<file path="src/rtl/noc_local_if.sv">
// Core/router-facing signal bundle of the local network interface.
// slave: the interface block itself; master: the core/router environment around it.
interface noc_local_if #(
    parameter int unsigned datawidth   = 25,
    parameter int unsigned packetwidth = 55
);
    // TX: core -> interface -> router local input
    logic                   coreTxValid;
    logic                   coreTxReady;
    logic [5:0]             coreTxDest;
    logic [datawidth-1:0]   coreTxData;
    logic                   txReqDnStr;
    logic                   txGntDnStr;
    logic                   txDnStrFull;
    logic [packetwidth-1:0] txPacketOut;

    // RX: router local output -> interface -> core
    logic                   rxReqUpStr;
    logic                   rxGntUpStr;
    logic                   rxUpStrFull;
    logic [packetwidth-1:0] rxPacketIn;
    logic                   coreRxValid;
    logic                   coreRxReady;
    logic [5:0]             coreRxSrc;
    logic [datawidth-1:0]   coreRxData;
    logic [9:0]             coreRxLatency;
    logic [7:0]             misrouteCount;

    modport slave (
        input  coreTxValid, coreTxDest, coreTxData, txGntDnStr, txDnStrFull,
               rxReqUpStr, rxPacketIn, coreRxReady,
        output coreTxReady, txReqDnStr, txPacketOut, rxGntUpStr, rxUpStrFull,
               coreRxValid, coreRxSrc, coreRxData, coreRxLatency, misrouteCount
    );

    modport master (
        output coreTxValid, coreTxDest, coreTxData, txGntDnStr, txDnStrFull,
               rxReqUpStr, rxPacketIn, coreRxReady,
        input  coreTxReady, txReqDnStr, txPacketOut, rxGntUpStr, rxUpStrFull,
               coreRxValid, coreRxSrc, coreRxData, coreRxLatency, misrouteCount
    );
endinterface

</file>
<file path="src/rtl/noc_local_interface.sv">
// Network interface between a core and its router's local port: TX packetiser
// with a two-state req/gnt sender, RX FIFO receiver with latency and misroute stats.
module noc_local_interface #(
    parameter logic [5:0]  routerID    = 6'b000_000,
    parameter int unsigned packetwidth = 55,
    parameter int unsigned datawidth   = 25,
    parameter int unsigned rxAddrWidth = 2
) (
    input  logic      clk,
    input  logic      reset,
    noc_local_if.slave bus
);
    localparam int unsigned DEPTH    = 1 << rxAddrWidth;
    localparam int unsigned CNT_W    = rxAddrWidth + 1;
    localparam int unsigned DEST_LSB = packetwidth - 6;
    localparam int unsigned SRC_LSB  = packetwidth - 12;
    localparam int unsigned SEQ_LSB  = datawidth + 10;
    localparam int unsigned TS_LSB   = datawidth;

    typedef enum logic {IDLE, SEND} tx_state_t;

    tx_state_t              tx_state;
    tx_state_t              tx_next;
    logic                   tx_ready;
    logic                   tx_req;
    logic                   tx_load;
    logic [7:0]             seq;
    logic [9:0]             ts_cnt;
    logic [packetwidth-1:0] tx_packet;

    logic [packetwidth-1:0] mem [DEPTH];
    logic [rxAddrWidth-1:0] wr_ptr;
    logic [rxAddrWidth-1:0] rd_ptr;
    logic [CNT_W-1:0]       count;
    logic [7:0]             misroute;
    logic                   rx_full;
    logic                   rx_valid;
    logic                   push;
    logic                   pop;
    logic [packetwidth-1:0] head;
    logic                   unused_head_seq;

    // TX next-state and handshake outputs; everything held low during reset
    always_comb begin
        tx_next  = tx_state;
        tx_ready = 1'b0;
        tx_req   = 1'b0;
        tx_load  = 1'b0;
        if (!reset) begin
            case (tx_state)
                IDLE: begin
                    tx_ready = 1'b1;
                    if (bus.coreTxValid) begin
                        tx_load = 1'b1;
                        tx_next = SEND;
                    end
                end
                SEND: begin
                    tx_req = !bus.txDnStrFull;
                    if (tx_req && bus.txGntDnStr) begin
                        tx_next = IDLE;
                    end
                end
            endcase
        end
    end

    // TX state, sequence number, timestamp counter and packet register
    always_ff @(posedge clk) begin
        if (reset) begin
            tx_state  <= IDLE;
            seq       <= 8'd0;
            ts_cnt    <= 10'd0;
            tx_packet <= '0;
        end else begin
            tx_state <= tx_next;
            ts_cnt   <= ts_cnt + 10'd1;
            if (tx_load) begin
                tx_packet <= {bus.coreTxDest, routerID, seq, ts_cnt, bus.coreTxData};
                seq       <= seq + 8'd1;
            end
        end
    end

    assign bus.coreTxReady = tx_ready;
    assign bus.txReqDnStr  = tx_req;
    assign bus.txPacketOut = tx_packet;

    // RX handshake: full blocks the grant even if a pop happens this cycle
    assign rx_full  = (count == CNT_W'(DEPTH));
    assign rx_valid = (count != '0);
    assign push     = !reset && bus.rxReqUpStr && !rx_full;
    assign pop      = !reset && rx_valid && bus.coreRxReady;
    assign head     = mem[rd_ptr];

    // RX FIFO storage
    always_ff @(posedge clk) begin
        if (push) begin
            mem[wr_ptr] <= bus.rxPacketIn;
        end
    end

    // RX pointers, occupancy and saturating misroute counter
    always_ff @(posedge clk) begin
        if (reset) begin
            wr_ptr   <= '0;
            rd_ptr   <= '0;
            count    <= '0;
            misroute <= 8'd0;
        end else begin
            if (push) wr_ptr <= wr_ptr + 1'b1;
            if (pop)  rd_ptr <= rd_ptr + 1'b1;
            case ({push, pop})
                2'b10:   count <= count + 1'b1;
                2'b01:   count <= count - 1'b1;
                default: count <= count;
            endcase
            if (push && (bus.rxPacketIn[DEST_LSB +: 6] != routerID) && (misroute != 8'hFF)) begin
                misroute <= misroute + 8'd1;
            end
        end
    end

    // Sequence number is not reported to the core
    assign unused_head_seq = ^head[SEQ_LSB +: 8];

    assign bus.rxGntUpStr    = push;
    assign bus.rxUpStrFull   = !reset && rx_full;
    assign bus.coreRxValid   = !reset && rx_valid;
    assign bus.coreRxSrc     = reset ? 6'd0 : head[SRC_LSB +: 6];
    assign bus.coreRxData    = reset ? '0 : head[datawidth-1:0];
    assign bus.coreRxLatency = reset ? 10'd0 : ts_cnt - head[TS_LSB +: 10];
    assign bus.misrouteCount = misroute;
endmodule
</file>
<file path="src/flat_wrapper.sv">
// flat-port wrapper written by rule: the top's interface ports become plain ports
module noc_local_interface_flat 
#(
    parameter logic [5:0]  routerID    = 6'b000_000,
    parameter int unsigned packetwidth = 55,
    parameter int unsigned datawidth   = 25,
    parameter int unsigned rxAddrWidth = 2
)
  (clk, reset, bus_coreTxValid, bus_coreTxDest, bus_coreTxData, bus_txGntDnStr, bus_txDnStrFull, bus_rxReqUpStr, bus_rxPacketIn, bus_coreRxReady, bus_coreTxReady, bus_txReqDnStr, bus_txPacketOut, bus_rxGntUpStr, bus_rxUpStrFull, bus_coreRxValid, bus_coreRxSrc, bus_coreRxData, bus_coreRxLatency, bus_misrouteCount);
  noc_local_if #(.datawidth(datawidth), .packetwidth(packetwidth)) bus_i ();
  input  logic clk;
  input  logic reset;
  input wire logic [$bits(bus_i.coreTxValid)-1:0] bus_coreTxValid;
  input wire logic [$bits(bus_i.coreTxDest)-1:0] bus_coreTxDest;
  input wire logic [$bits(bus_i.coreTxData)-1:0] bus_coreTxData;
  input wire logic [$bits(bus_i.txGntDnStr)-1:0] bus_txGntDnStr;
  input wire logic [$bits(bus_i.txDnStrFull)-1:0] bus_txDnStrFull;
  input wire logic [$bits(bus_i.rxReqUpStr)-1:0] bus_rxReqUpStr;
  input wire logic [$bits(bus_i.rxPacketIn)-1:0] bus_rxPacketIn;
  input wire logic [$bits(bus_i.coreRxReady)-1:0] bus_coreRxReady;
  output wire logic [$bits(bus_i.coreTxReady)-1:0] bus_coreTxReady;
  output wire logic [$bits(bus_i.txReqDnStr)-1:0] bus_txReqDnStr;
  output wire logic [$bits(bus_i.txPacketOut)-1:0] bus_txPacketOut;
  output wire logic [$bits(bus_i.rxGntUpStr)-1:0] bus_rxGntUpStr;
  output wire logic [$bits(bus_i.rxUpStrFull)-1:0] bus_rxUpStrFull;
  output wire logic [$bits(bus_i.coreRxValid)-1:0] bus_coreRxValid;
  output wire logic [$bits(bus_i.coreRxSrc)-1:0] bus_coreRxSrc;
  output wire logic [$bits(bus_i.coreRxData)-1:0] bus_coreRxData;
  output wire logic [$bits(bus_i.coreRxLatency)-1:0] bus_coreRxLatency;
  output wire logic [$bits(bus_i.misrouteCount)-1:0] bus_misrouteCount;
  assign bus_i.coreTxValid = bus_coreTxValid;
  assign bus_i.coreTxDest = bus_coreTxDest;
  assign bus_i.coreTxData = bus_coreTxData;
  assign bus_i.txGntDnStr = bus_txGntDnStr;
  assign bus_i.txDnStrFull = bus_txDnStrFull;
  assign bus_i.rxReqUpStr = bus_rxReqUpStr;
  assign bus_i.rxPacketIn = bus_rxPacketIn;
  assign bus_i.coreRxReady = bus_coreRxReady;
  assign bus_coreTxReady = bus_i.coreTxReady;
  assign bus_txReqDnStr = bus_i.txReqDnStr;
  assign bus_txPacketOut = bus_i.txPacketOut;
  assign bus_rxGntUpStr = bus_i.rxGntUpStr;
  assign bus_rxUpStrFull = bus_i.rxUpStrFull;
  assign bus_coreRxValid = bus_i.coreRxValid;
  assign bus_coreRxSrc = bus_i.coreRxSrc;
  assign bus_coreRxData = bus_i.coreRxData;
  assign bus_coreRxLatency = bus_i.coreRxLatency;
  assign bus_misrouteCount = bus_i.misrouteCount;
  noc_local_interface #(.routerID(routerID), .packetwidth(packetwidth), .datawidth(datawidth), .rxAddrWidth(rxAddrWidth)) u_core (.clk(clk), .reset(reset), .bus(bus_i));
endmodule
</file>
<file path="config.mk">
export PLATFORM = asap7
export DESIGN_NAME = noc_local_interface_flat
export DESIGN_NICKNAME = d
export VERILOG_FILES = /design/src/rtl/noc_local_if.sv /design/src/rtl/noc_local_interface.sv /design/src/flat_wrapper.sv
export SDC_FILE = /design/constraint.sdc
export NUM_CORES = 1
export LEC_CHECK = 0
export BUFFER_PORTS_ARGS = -buffer_cell BUFx2_ASAP7_75t_R
export CORE_UTILIZATION = 45
export CORNER = WC
export CTS_BUF_LIST = BUFx8_ASAP7_75t_R
export CTS_CLUSTER_SIZE = 40
export DETAILED_ROUTE_END_ITERATION = 12
export PLACE_DENSITY = 0.65
export SETUP_SLACK_MARGIN = 30.0
export SLEW_MARGIN = 30
export SYNTH_ARGS = -nofsm -noshare
export SYNTH_HDL_FRONTEND = slang
export SYNTH_SLANG_ARGS = --single-unit
</file>
<file path="constraint.sdc">
# times in ps, capacitances in fF
create_clock -name clk -period 770 [get_ports clk]
set_input_delay 77 -clock clk [delete_from_list [all_inputs] [get_ports clk]]
set_output_delay 77 -clock clk [all_outputs]
set_load 2 [all_outputs]
</file>
Yosys cells after proc, flatten, opt, wreduce, memory -nomap -nowiden
Memories as Yosys holds them, arrays and structs flattened. A register that Yosys moved wholly into a read port is not among the register bits.
Index checks and enable logic that the tools add are counted.
{"block": "op_classes", "reduce_logical": 14, "bitwise_logic": 1, "n_addsub": 8, "n_eq_ne": 4, "mux": 17}
{"cell": "two-way mux 25 bit", "n": 1}
{"cell": "adder 8 x 1 -> 8 bit, second input constant", "n": 2}
{"cell": "adder 10 x 1 -> 10 bit, second input constant", "n": 1}
{"cell": "two-way mux 1 bit", "n": 10}
{"cell": "two-way mux 10 bit", "n": 1}
{"cell": "subtractor 10 bit", "n": 1}
{"cell": "logical AND 1 bit", "n": 8}
{"cell": "inequality test 8 bit, second input constant", "n": 1}
{"cell": "two-way mux 6 bit", "n": 1}
{"cell": "case mux 3 bit (2 select lines)", "n": 1}
{"cell": "nonzero test 6 bit", "n": 1}
{"cell": "adder 2 x 1 -> 2 bit, second input constant", "n": 2}
{"cell": "two-way mux 2 bit", "n": 2}
{"cell": "adder 3 x 1 -> 3 bit, second input constant", "n": 1}
{"cell": "equality test 3 bit, second input constant", "n": 1}
{"cell": "zero test 1 bit", "n": 3}
{"cell": "nonzero test 3 bit", "n": 1}
{"cell": "subtractor 3 x 1 -> 3 bit, second input constant", "n": 1}
{"cell": "equality test 2 x 1 -> 1 bit, second input constant", "n": 1}
{"cell": "equality test 2 bit, second input constant", "n": 1}
{"cell": "case mux 1 bit (2 select lines)", "n": 1}
{"cell": "nonzero test 2 bit", "n": 1}
{"cell": "inverter 1 bit", "n": 1}
{"block": "totals", "ram_bits": 220, "reg_bits": 83, "mem_count": 1, "wordCells": 53}
{"memory": "u_core.mem", "words": 4, "word_bits": 55, "read_ports": 1, "rd_clocked_by_memory_dff": 1, "wr": 1, "line_no": "noc_local_interface.sv:31", "text": "logic [packetwidth-1:0] mem [DEPTH];"}

Logic depth before layout (Yosys ltp)
Gate-level depths: netlist of the first run.
{"block": "logic_depth", "word_depth": 5, "mapped_depth": 14, "depth_no_buf": 11}

Worst setup path before layout of the first run
No wires, ideal clock.
{"block": "synth_path", "kind": "register -> output", "from": "reg (tool-made name)", "to": "out bus_coreRxLatency[8]", "path_slack_ps": 117.5, "required_ps": 693.0, "stages_incl_launch_ff": 13, "n_path_buf": 1, "arrival_time_ps": 575.5, "path_cell_list": "DFFHQNx1 INVx1 OA211x2 OA21x2 BUFx6f FAx1 INVx1 OA31x2 OA31x2 OR3x1 AO21x1 NAND3x1 AND3x2"}
{"element": "end: declaration", "line_no": "flat_wrapper.sv:29", "text": "output wire logic [$bits(bus_i.coreRxLatency)-1:0] bus_coreRxLatency;"}

==> reports/metrics.cfg, run 1 <==
[run_status]
status=finished with violations
violations=setup timing

[finish]
finalNetCount=1644
num_antenna_cells=0
seqCellArea_um2=72.7
nFillCells=1933
fin_cells=1714
final_cell_mix=BUFx2 (271), DFFHQNx1 (247), AO21x1 (210)
syn_to_final_growth_pct=16.6
multiInputGateArea_um2=79.1
postLayoutCellArea_um2=195
drive_gt1_share_pct=37.3
final_common_cell=BUFx2

[floorplan]
die_h_um=21.3
num_rows=71
io_pins=202
die-area_um2=454
die_w_um=21.3
start_util_pct=45.5
core_um2=369

[place]
dp.cells=1570
place_hpwl_mm=2.05
dpl_cell_area_um2=179
pre_cts_slack_ps=61.3
portBuffers=187
gp_congestion=0.534

[timing]
fin_ws_ps=-20.2
fin_crit_ps=790
fmax_mhz=1270
hold_viol=0
finalCritPeriodShare_pct=103
rsz0062_at_grt=yes
finalSetupViolations=5
tightest_slew_ps=191
fin_skew_ps=8.38
relSlewSlack_pct=40.4
final.setup.tns_ps=-69.3
drv_slew=0

[flow_run]
cap_violations=0

[routing]
via_per_inst=6.61
postRouteAntennaNets=0
drc=0
drtIter0Drc=252
wl_mm=3.20
drt-pass1-iter-count=4
vias=11336
wire_per_inst_um=1.87

[critical_path]
crit_fanout=15
critical_path.cell_chain=BUFx6f > BUFx2 > BUFx12f > AND2x2 > AO21x1 > AO22x1 > OR3x1 > AO211x2 > AO21x2 > AO21x1 > AO21x2 > BUFx2
reg2reg_to=u_core.mem[0][2]
cpPeakStageDelay_ps=112
timing.rr.start=u_core.count[0]
path_buf_inv=4
crit_path_start_kind=flip-flop
crit_path_top_delay_cell=DFFHQNx3
critPathArrivalTime_ps=713
crit_required_ps=693
path_delay_family=compound AO/OA/AOI/OAI gates
cp-end-kind=output pin
rrSetupSlack_ps=196
cp_num_cells=12
crit_type=reg -> out
ff2ff_path_depth=9
crit_end=bus_coreRxLatency[9]

[yosys]
ys_warn_count=1
yosysUniqueCellTypes=40
ys_seq_area_share_pct=43.3
ys_ff_latch=249
postSynth.asyncResetShare_pct=0
syn_area_per_cell_um2=0.126
synth_flop_cell=DFFHQNx1
netlist_area_um2=168
netlist_instances=1333

[clocking]
numClockSinks=249
cts_tree=built
numCtsBuffers=31
clk_latency_ps=122
cts-htree-levels=1
cts.reportedPaths.clkPinSlew_ps=23
cts_buffer_depth=3
clockRootBuffer=BUFx8

[global_route]
gr-total-overflow=0
grt_pass1_wl_mm=5.14
grt_pass1_vias=10448
grt_usage_pct=8.40
grt_max_degree=83

[min_path]
hold_path.class=in -> reg
min_from=reset

[pwr]
p_per_area_mw_per_mm2=5010
leakagePower_nw=2410
max-vdd-ir-drop_mv=1.65
total_power_w=0.000979

[worst register-to-register path: stages (launching register included)]
cell	delay, ps
DFFHQNx1	95
INVx1	50
OR3x1	48
AND3x1	86
AND3x1	56
BUFx6f	48
BUFx12f	50
BUFx16f	51
NOR2x1	44
AO21x1	35
[final cells by class]
cell class / instances / share of cell area [%]
Tie cell: 6 / 0.134
Tap cell: 142 / 2.12
Sequential cell: 249 / 37.2
Inverter: 149 / 3.37
Multi-Input combinational cell: 814 / 40.4
Timing Repair Buffer: 299 / 12.7
Clock inverter: 13 / 0.336
Clock buffer: 42 / 3.76
[per-layer routing]
metal	GRT usage [%]	vias up	part of all wire, %	wire length, um
M7	0	-	0	0
M6	0	0	0	0
M5	2.23	0	3.7	119
M4	2.41	139	8.3	265
M3	15.8	505	44	1420
M2	20.8	5936	44	1400
M1	-	4756	-	-
[power breakdown]
part           internal, W  switching (W)  total [W]
clock network     0.000146       0.000106   0.000252
registers         0.000423      0.0000489   0.000472
logic             0.000154      0.0000990   0.000254
[kinds of logic (layout without fill, tap and decap cells)]
group	count (synthesis)	count (layout)	synth area share, %
flip-flops	249	249	43.3
other	1	6	0.0261
AND/OR/NAND/NOR	384	384	20.4
XOR/XNOR	23	23	2.22
buffers and inverters	269	503	9.53
AO/OA/AOI/OAI	401	401	24.0
adder cells (fa/ha/maj)	6	6	0.513
[sequential cells by signal, indices dropped and copies added (netlist names), named ones only]
signal and cells:
u_core.mem 164, u_core.bus.txPacketOut 49, u_core.ts_cnt 10, u_core.bus.misrouteCount 8, u_core.seq 8, u_core.count 3
u_core.rd_ptr 2, u_core.wr_ptr 2, u_core.tx_state 1
[synth_stat cells (all sizes together) (3+ instances only)]
cell | count | area [um^2]
DFFHQN | 249 | 72.6
AO21 | 213 | 18.7
NOR2 | 175 | 15.3
INV | 149 | 6.53
BUF | 120 | 9.43
NAND2 | 111 | 9.71
OA211 | 95 | 11.1
OA21 | 70 | 7.14
AND3 | 28 | 2.48
AND2 | 23 | 2.01
OR3 | 23 | 2.01
XNOR2 | 16 | 2.60
OR2 | 13 | 1.14
OAI21 | 10 | 1.17
XOR2 | 7 | 1.12
MAJ | 5 | 0.656
AOI211 | 3 | 0.525
AOI21 | 3 | 0.350
OR4 | 3 | 0.306
[worst min path at each step]
stage                                        to  slack (ps)  cells after the start
detailed placement  u_core.bus.misrouteCount[7]          85                      1
CTS                             u_core.tx_state          11                      4
global route        u_core.bus.misrouteCount[7]          10                      2
global placement    u_core.bus.misrouteCount[7]          84                      1
floorplan           u_core.bus.misrouteCount[7]          81                      1
finish              u_core.bus.misrouteCount[7]          16                      2
[repair_timing]
action | CTS | global route
hold endpoints to repair | 196 | 0
setup buffers | 8 | 2
hold buffers | 73 | 0
cloned | 1 | 1
pin swaps | 8 | 4
gates resized for setup | 20 | 4
setup endpoints to repair | 16 | 16
[through the flow]
stage	hold WS, ps	utilization, %
CTS	10.7	52.6
floorplan	80.8	-
global placement	83.9	48.3
detailed placement	85.1	48.6
finish	15.5	53.0
global route	9.76	53.0
No activity file was read; power rests on OpenSTA's default activity.
==> run 2: changes to the inputs <==
--- a/config.mk
+++ b/config.mk
@@ -11,7 +11,9 @@
 export CTS_BUF_LIST = BUFx8_ASAP7_75t_R
 export CTS_CLUSTER_SIZE = 40
 export DETAILED_ROUTE_END_ITERATION = 12
+export MAX_ROUTING_LAYER = M5
 export PLACE_DENSITY = 0.65
+export REMOVE_ABC_BUFFERS = 1
 export SETUP_SLACK_MARGIN = 30.0
 export SLEW_MARGIN = 30
 export SYNTH_ARGS = -nofsm -noshare
==> run 2 against run 1 <==
Effect of this change: the flow still finishes with violations (setup timing); global-route usage is 2.6 points higher; sequential share of layout area hardly changed; flip-flop and latch count stayed put; clock skew is 2.1 ps lower; combinational power hardly changed; fmax is 0.93% higher; die area stayed put; worst hold slack better by 1.7 ps; first-iteration DRC count is 16% lower; via count is 0.57% lower; final area hardly changed; highest routed layer unchanged.
==> reports/metrics.cfg, run 2 (synthesis results as in run 1) <==
[floorplan]
die_h_um=21.3  ; unchanged
die-area_um2=454  ; unchanged
core_um2=369  ; unchanged
start_util_pct=45.5  ; unchanged
num_rows=71  ; unchanged
die_w_um=21.3  ; unchanged
io_pins=202  ; unchanged

[pwr]
total_power_w=0.000979  ; about the same
leakagePower_nw=2420  ; +0.22%
max-vdd-ir-drop_mv=1.53  ; -7.0%
p_per_area_mw_per_mm2=5000  ; -0.11%

[global_route]
grt_pass1_wl_mm=5.13  ; -0.12%
grt_pass1_vias=10448  ; unchanged
grt_usage_pct=11.0  ; +2.6 points
grt_max_degree=109  ; +31%
gr-total-overflow=0  ; unchanged

[timing]
whs_ps=17.2  ; +1.69 ps
finalSetupViolations=2  ; -3
fin_ws_ps=-12.9  ; +7.30 ps
rsz0062_at_grt=yes
relSlewSlack_pct=34.7  ; -5.7 points
tightest_slew_ps=209  ; +18.3 ps
fin_crit_ps=783  ; -7.30 ps
finalCritPeriodShare_pct=102  ; -0.95 points
hold_viol=0  ; unchanged
final.setup.tns_ps=-19.9  ; +49.3 ps
fin_skew_ps=6.32  ; -2.06 ps
drv_slew=0  ; unchanged
fmax_mhz=1280  ; +0.93%

[finish]
syn_to_final_growth_pct=16.7  ; about the same
fin_util_pct=53.1  ; about the same
drive_gt1_share_pct=37.3  ; +0.047 points
postLayoutCellArea_um2=196  ; about the same
final_common_cell=BUFx2
top_register=u_core.mem
final_cell_mix=BUFx2 (269), DFFHQNx1 (247), AO21x1 (210)
finalNetCount=1648  ; +0.24%
largest_reg_flops=164  ; unchanged
num_antenna_cells=0  ; unchanged

[routing]
drt-pass1-iter-count=3  ; -1
postRouteAntennaNets=0  ; unchanged
via_per_inst=6.58  ; -0.46%
drc=0  ; unchanged
drtIter0Drc=211  ; -16%
vias=11271  ; -0.57%
wire_per_inst_um=1.86  ; -0.60%
wl_mm=3.18  ; -0.72%

[critical_path]
crit_path_start_kind=flip-flop
ff2ff_path_depth=7  ; -2
crit_required_ps=693  ; about the same
critPathArrivalTime_ps=706  ; -7 ps
timing.rr.start=u_core.count[1]
crit_end=bus_coreRxLatency[8]
crit_type=reg -> out
cp-end-kind=output pin
crit_fanout=5  ; -10
reg2reg_to=u_core.mem[1][44]
rrSetupSlack_ps=214  ; +19 ps

[clocking]
cts.reportedPaths.clkPinSlew_ps=20  ; -3 ps
cts_buffer_depth=3  ; unchanged
clockRootBuffer=BUFx8
clk_latency_ps=113  ; -9 ps
numCtsBuffers=34  ; +9.7%
cts_tree=built
numClockSinks=249  ; unchanged
cts-htree-levels=2  ; +1

[run_status]
status=finished with violations
violations=setup timing

[place]
gp_congestion=0.548  ; +2.7%
portBuffers=187  ; unchanged
place_hpwl_mm=2.04  ; -0.20%
dpl_cell_area_um2=179  ; -0.25%

[flow_run]
cap_violations=0  ; unchanged

[min_path]
hold_path.class=in -> reg

## run 2: changes by cell type in the layout (fill, tap and decap cells not counted), sizes merged
| cell | before | now |
|---|---|---|
| INV | 162 | 159 |
| BUF | 341 | 342 |
## run 2: worst min path at each step
stage / endpoint / startpoint / slack, ps / depth (start not counted)
after detailed placement: u_core.bus.misrouteCount[7] / u_core.bus.misrouteCount[7] / 88 / 1
after floorplan: u_core.bus.misrouteCount[7] / reset / 68 / 1
after global placement: u_core.bus.misrouteCount[7] / u_core.bus.misrouteCount[7] / 88 / 1
after CTS: u_core.mem[3][43] / bus_rxPacketIn[43] / 0.2 / 2
after global routing: u_core.bus.misrouteCount[3] / reset / 13 / 3
final: u_core.bus.misrouteCount[3] / reset / 17 / 3
## run 2: critical path, stage by stage (launching register included)
cell	delay [ps]
DFFHQNx3	112
BUFx6f	39
OA211x2	48
AO21x2	46
FAx1	44
INVx1	34
OA31x2	44
OA31x2	39
OR3x1	48
AO21x1	44
NAND3x1	21
AND3x2	46
BUFx6f	26
## run 2: power breakdown
group	switching (W)	internal, W	leakage, nW
clock network	0.000105	0.000146	144
logic	0.0000992	0.000155	1530
registers	0.0000488	0.000423	750
total	0.000253	0.000724	2420
## run 2: layout make-up
type                       instances  area, um^2
clock inverter                    10       0.496
sequential                       249        72.7
tap                              142        4.14
timing repair buffer             300        25.1
clock buffer                      42        7.35
multi-input combinational        814        79.1
inverter                         149        6.59
fill                            1895         173
tie                                6       0.262
## run 2: layer usage
layer | GRT usage, % | vias to the layer above | wire, um
M3 | 15.6 | 489 | 1380
M7 | - | - | 0
M5 | 2.52 | 0 | 114
M4 | 2.98 | 113 | 298
M2 | 20.6 | 5912 | 1380
M6 | - | 0 | 0
M1 | - | 4757 | -
## run 2: what timing repair did
| action | CTS | global route |
|---|---|---|
| pin swaps | 9 | 6 |
| endpoints found under the setup margin | 14 | 6 |
| gates resized for setup | 17 | 5 |
| setup buffers | 8 | 3 |
| hold endpoints to repair | 184 | 8 |
| hold buffers | 71 | 2 |
| gates cloned | 1 | 0 |
## run 2: through the flow
stage          setup slack (ps)  instances
6_report                  -12.9       1712
5_1_grt                   -46.2       1712
4_1_cts                   -32.7       1701
3_5_place_dp               64.7       1570
3_3_place_gp               68.5       1568
2_1_floorplan              -735       1218
==> run 3: changes to the inputs <==
--- a/config.mk
+++ b/config.mk
@@ -13,6 +13,7 @@
 export DETAILED_ROUTE_END_ITERATION = 12
 export MAX_ROUTING_LAYER = M5
 export PLACE_DENSITY = 0.65
+export RECOVER_POWER = 100
 export REMOVE_ABC_BUFFERS = 1
 export SETUP_SLACK_MARGIN = 30.0
 export SLEW_MARGIN = 30
==> constraint.sdc (replaced) <==
# times in ps, capacitances in fF
create_clock -name clk -period 831 [get_ports clk]
set_input_delay 124.65 -clock clk [delete_from_list [all_inputs] [get_ports clk]]
set_output_delay 124.65 -clock clk [all_outputs]
set_load 2 [all_outputs]
==> run 3 against run 2 <==
Effect of this change: the flow finishes with violations (slew limit, setup timing); combinational power is 9.0% lower; cell count fell by 3.9%; via count fell by 3.1%; global-route usage fell by 0.19 points; sequential power fell by 7.2%; worst setup slack better by 3.0 ps; register-to-register slack got worse by 43 ps; first-iteration DRC count rose by 24%; critical path type unchanged; largest cell class unchanged.
==> reports/metrics.cfg, run 3 (synthesis results as in run 1) <==
[critical_path]
path_buf_inv=3  ; unchanged
crit_fanout=6  ; +1
cpPeakStageDelay_ps=112  ; about the same
cp-end-kind=output pin
timing.rr.start=u_core.count[0]
critical_path.cell_chain=BUFx6f > OA211x2 > OA21x2 > FAx1 > INVx1 > OA31x2 > OA31x2 > OR3x1 > AO21x1 > NAND3x1 > AND3x2 > BUFx6f
crit_required_ps=706  ; +13 ps
crit_path_top_delay_cell=DFFHQNx3
reg2reg_to=u_core.mem[2][20]
crit_type=reg -> out
critPathArrivalTime_ps=716  ; +10 ps
crit_path_start_kind=flip-flop
rrSetupSlack_ps=172  ; -43 ps
path_delay_family=compound AO/OA/AOI/OAI gates
ff2ff_path_depth=7  ; unchanged

[timing]
fin_skew_ps=10.3  ; +3.99 ps
finalSetupViolations=2  ; unchanged
finalCritPeriodShare_pct=101
tightest_slew_ps=393  ; +184 ps
hold_viol=0  ; unchanged
drv_slew=106  ; +106
relSlewSlack_pct=-22.8  ; -57 points
fmax_mhz=1190
fin_crit_ps=841
rsz0062_at_grt=yes
fin_ws_ps=-9.94  ; +2.97 ps

[min_path]
hold_path.class=in -> reg
hold_depth=2  ; -1
min_from=bus_coreTxData[0]
hold_end=u_core.bus.txPacketOut[0]

[pwr]
max-vdd-ir-drop_mv=1.22  ; -20%
total_power_w=0.000885  ; -9.6%
leakagePower_nw=2270  ; -6.1%
p_per_area_mw_per_mm2=4700  ; -6.1%

[run_status]
status=finished with violations
violations=slew limit, setup timing

[place]
gp_congestion=0.553  ; +0.82%
place_hpwl_mm=2.10  ; +2.7%
portBuffers=187  ; unchanged
dp.cells=1572  ; +0.13%

[global_route]
grt_max_degree=58  ; -47%
gr-total-overflow=0  ; unchanged
grt_pass1_wl_mm=5.05  ; -1.7%
grt_pass1_vias=10235  ; -2.0%
grt_usage_pct=10.8  ; -0.19 points

[routing]
postRouteAntennaNets=0  ; unchanged
drt-pass1-iter-count=4  ; +1
vias=10923  ; -3.1%
via_per_inst=6.64  ; +0.86%
drtIter0Drc=262  ; +24%
wire_per_inst_um=1.94  ; +4.4%
wl_mm=3.19  ; +0.28%
drc=0  ; unchanged

[clocking]
clockRootBuffer=BUFx8
numClockSinks=249  ; unchanged
cts.reportedPaths.clkPinSlew_ps=22  ; +2 ps
cts-htree-levels=1  ; -1
cts_buffer_depth=3  ; unchanged
clk_latency_ps=123  ; +10 ps
postCtsHoldBufs=0  ; -100%
cts_tree=built
numCtsBuffers=31  ; -8.8%

[finish]
final_cell_mix=DFFHQNx1 (247), BUFx2 (216), AO21x1 (211)
final_common_cell=DFFHQNx1
num_antenna_cells=0  ; unchanged
largest_reg_flops=164  ; unchanged
finalNetCount=1578  ; -4.2%
syn_to_final_growth_pct=12.3
fin_cells=1645  ; -3.9%
drive_gt1_share_pct=34.2  ; -3.1 points
nFillCells=1944  ; +2.6%
top_register=u_core.mem

[floorplan]
core_um2=369  ; unchanged
num_rows=71  ; unchanged
io_pins=202  ; unchanged
die-area_um2=454  ; unchanged
die_h_um=21.3  ; unchanged
start_util_pct=45.5  ; unchanged
die_w_um=21.3  ; unchanged

[flow_run]
cap_violations=0  ; unchanged

run 3: cell types whose count changed in the layout (fill, tap and decap cells not counted), moves of 3 or more:
cell     change
NAND2x2      +3
BUFx12f      -4
BUFx3        -5
BUFx2       -53
BUFx5        -3
INVx1        +5
BUFx8        -7
NAND2x1      -3
run 3: how the worst max path moves through the flow:
stage | slack, ps | startpoint | end | cells past startpoint
2_1_floorplan | -722 | flip-flop | bus_coreRxLatency[8] | 11
3_3_place_gp | 85 | flip-flop | bus_coreRxLatency[7] | 9
3_5_place_dp | 84 | flip-flop | bus_coreRxLatency[7] | 10
4_1_cts | -13 | flip-flop | bus_coreRxLatency[8] | 12
5_1_grt | -35 | flip-flop | bus_coreRxLatency[8] | 12
6_report | -10 | flip-flop | bus_coreRxLatency[8] | 12
run 3: timing repair:
action / 4_1_cts / 5_1_grt
gates resized for setup: 21 / 3
gates cloned: 2 / 0
setup buffers: 17 / 0
endpoints found under the setup margin: 5 / 6
pin swaps: 17 / 4
hold endpoints to repair: 0 / 0
run 3: area by class of cell:
cell class	count	area (um^2)	share of cell area (%)
multi-input cells	814	79.0	41.9
flip-flops and latches	249	72.7	38.6
repair buffers	233	18.5	9.83
inverters	149	6.59	3.50
clock buffers	37	6.47	3.44
well taps	142	4.14	2.20
clock inverters	15	0.685	0.364
tie cells	6	0.262	0.139
run 3: metal layers:
metal / track usage, % / vias up / routed length [um]
M7: - / - / 0
M3: 15.4 / 429 / 1380
M4: 3.14 / 113 / 313
M5: 2.10 / 0 / 112
M1: - / 4622 / -
M6: - / 0 / 0
M2: 20.2 / 5759 / 1380
run 3: power breakdown:
group / internal, W / total, W / switching, W
Combinational: 0.000140 / 0.000232 / 0.0000911
Clock: 0.000120 / 0.000215 / 0.0000946
Sequential: 0.000392 / 0.000438 / 0.0000455
run 3: per-stage QoR:
stage	util (%)	instance area [um^2]	hold slack (ps)	TNS [ps]	setup slack, ps
6_report	51.1	188	40.1	-12.0	-9.94
5_1_grt	51.1	188	30.9	-124	-34.7
4_1_cts	51.3	189	34.3	-13.4	-13.4
3_5_place_dp	48.5	179	87.1	0	84.2
3_3_place_gp	48.3	178	87.0	0	85.4
2_1_floorplan	-	158	79.6	-110685	-722
run 3: worst reg2reg max path: stages, from the launching register on:
cell and delay, ps:
DFFHQNx1 98, INVx1 50, OR3x1 44, AND3x1 91, AND3x1 59, BUFx2 181, NOR2x1 79, AO21x1 43
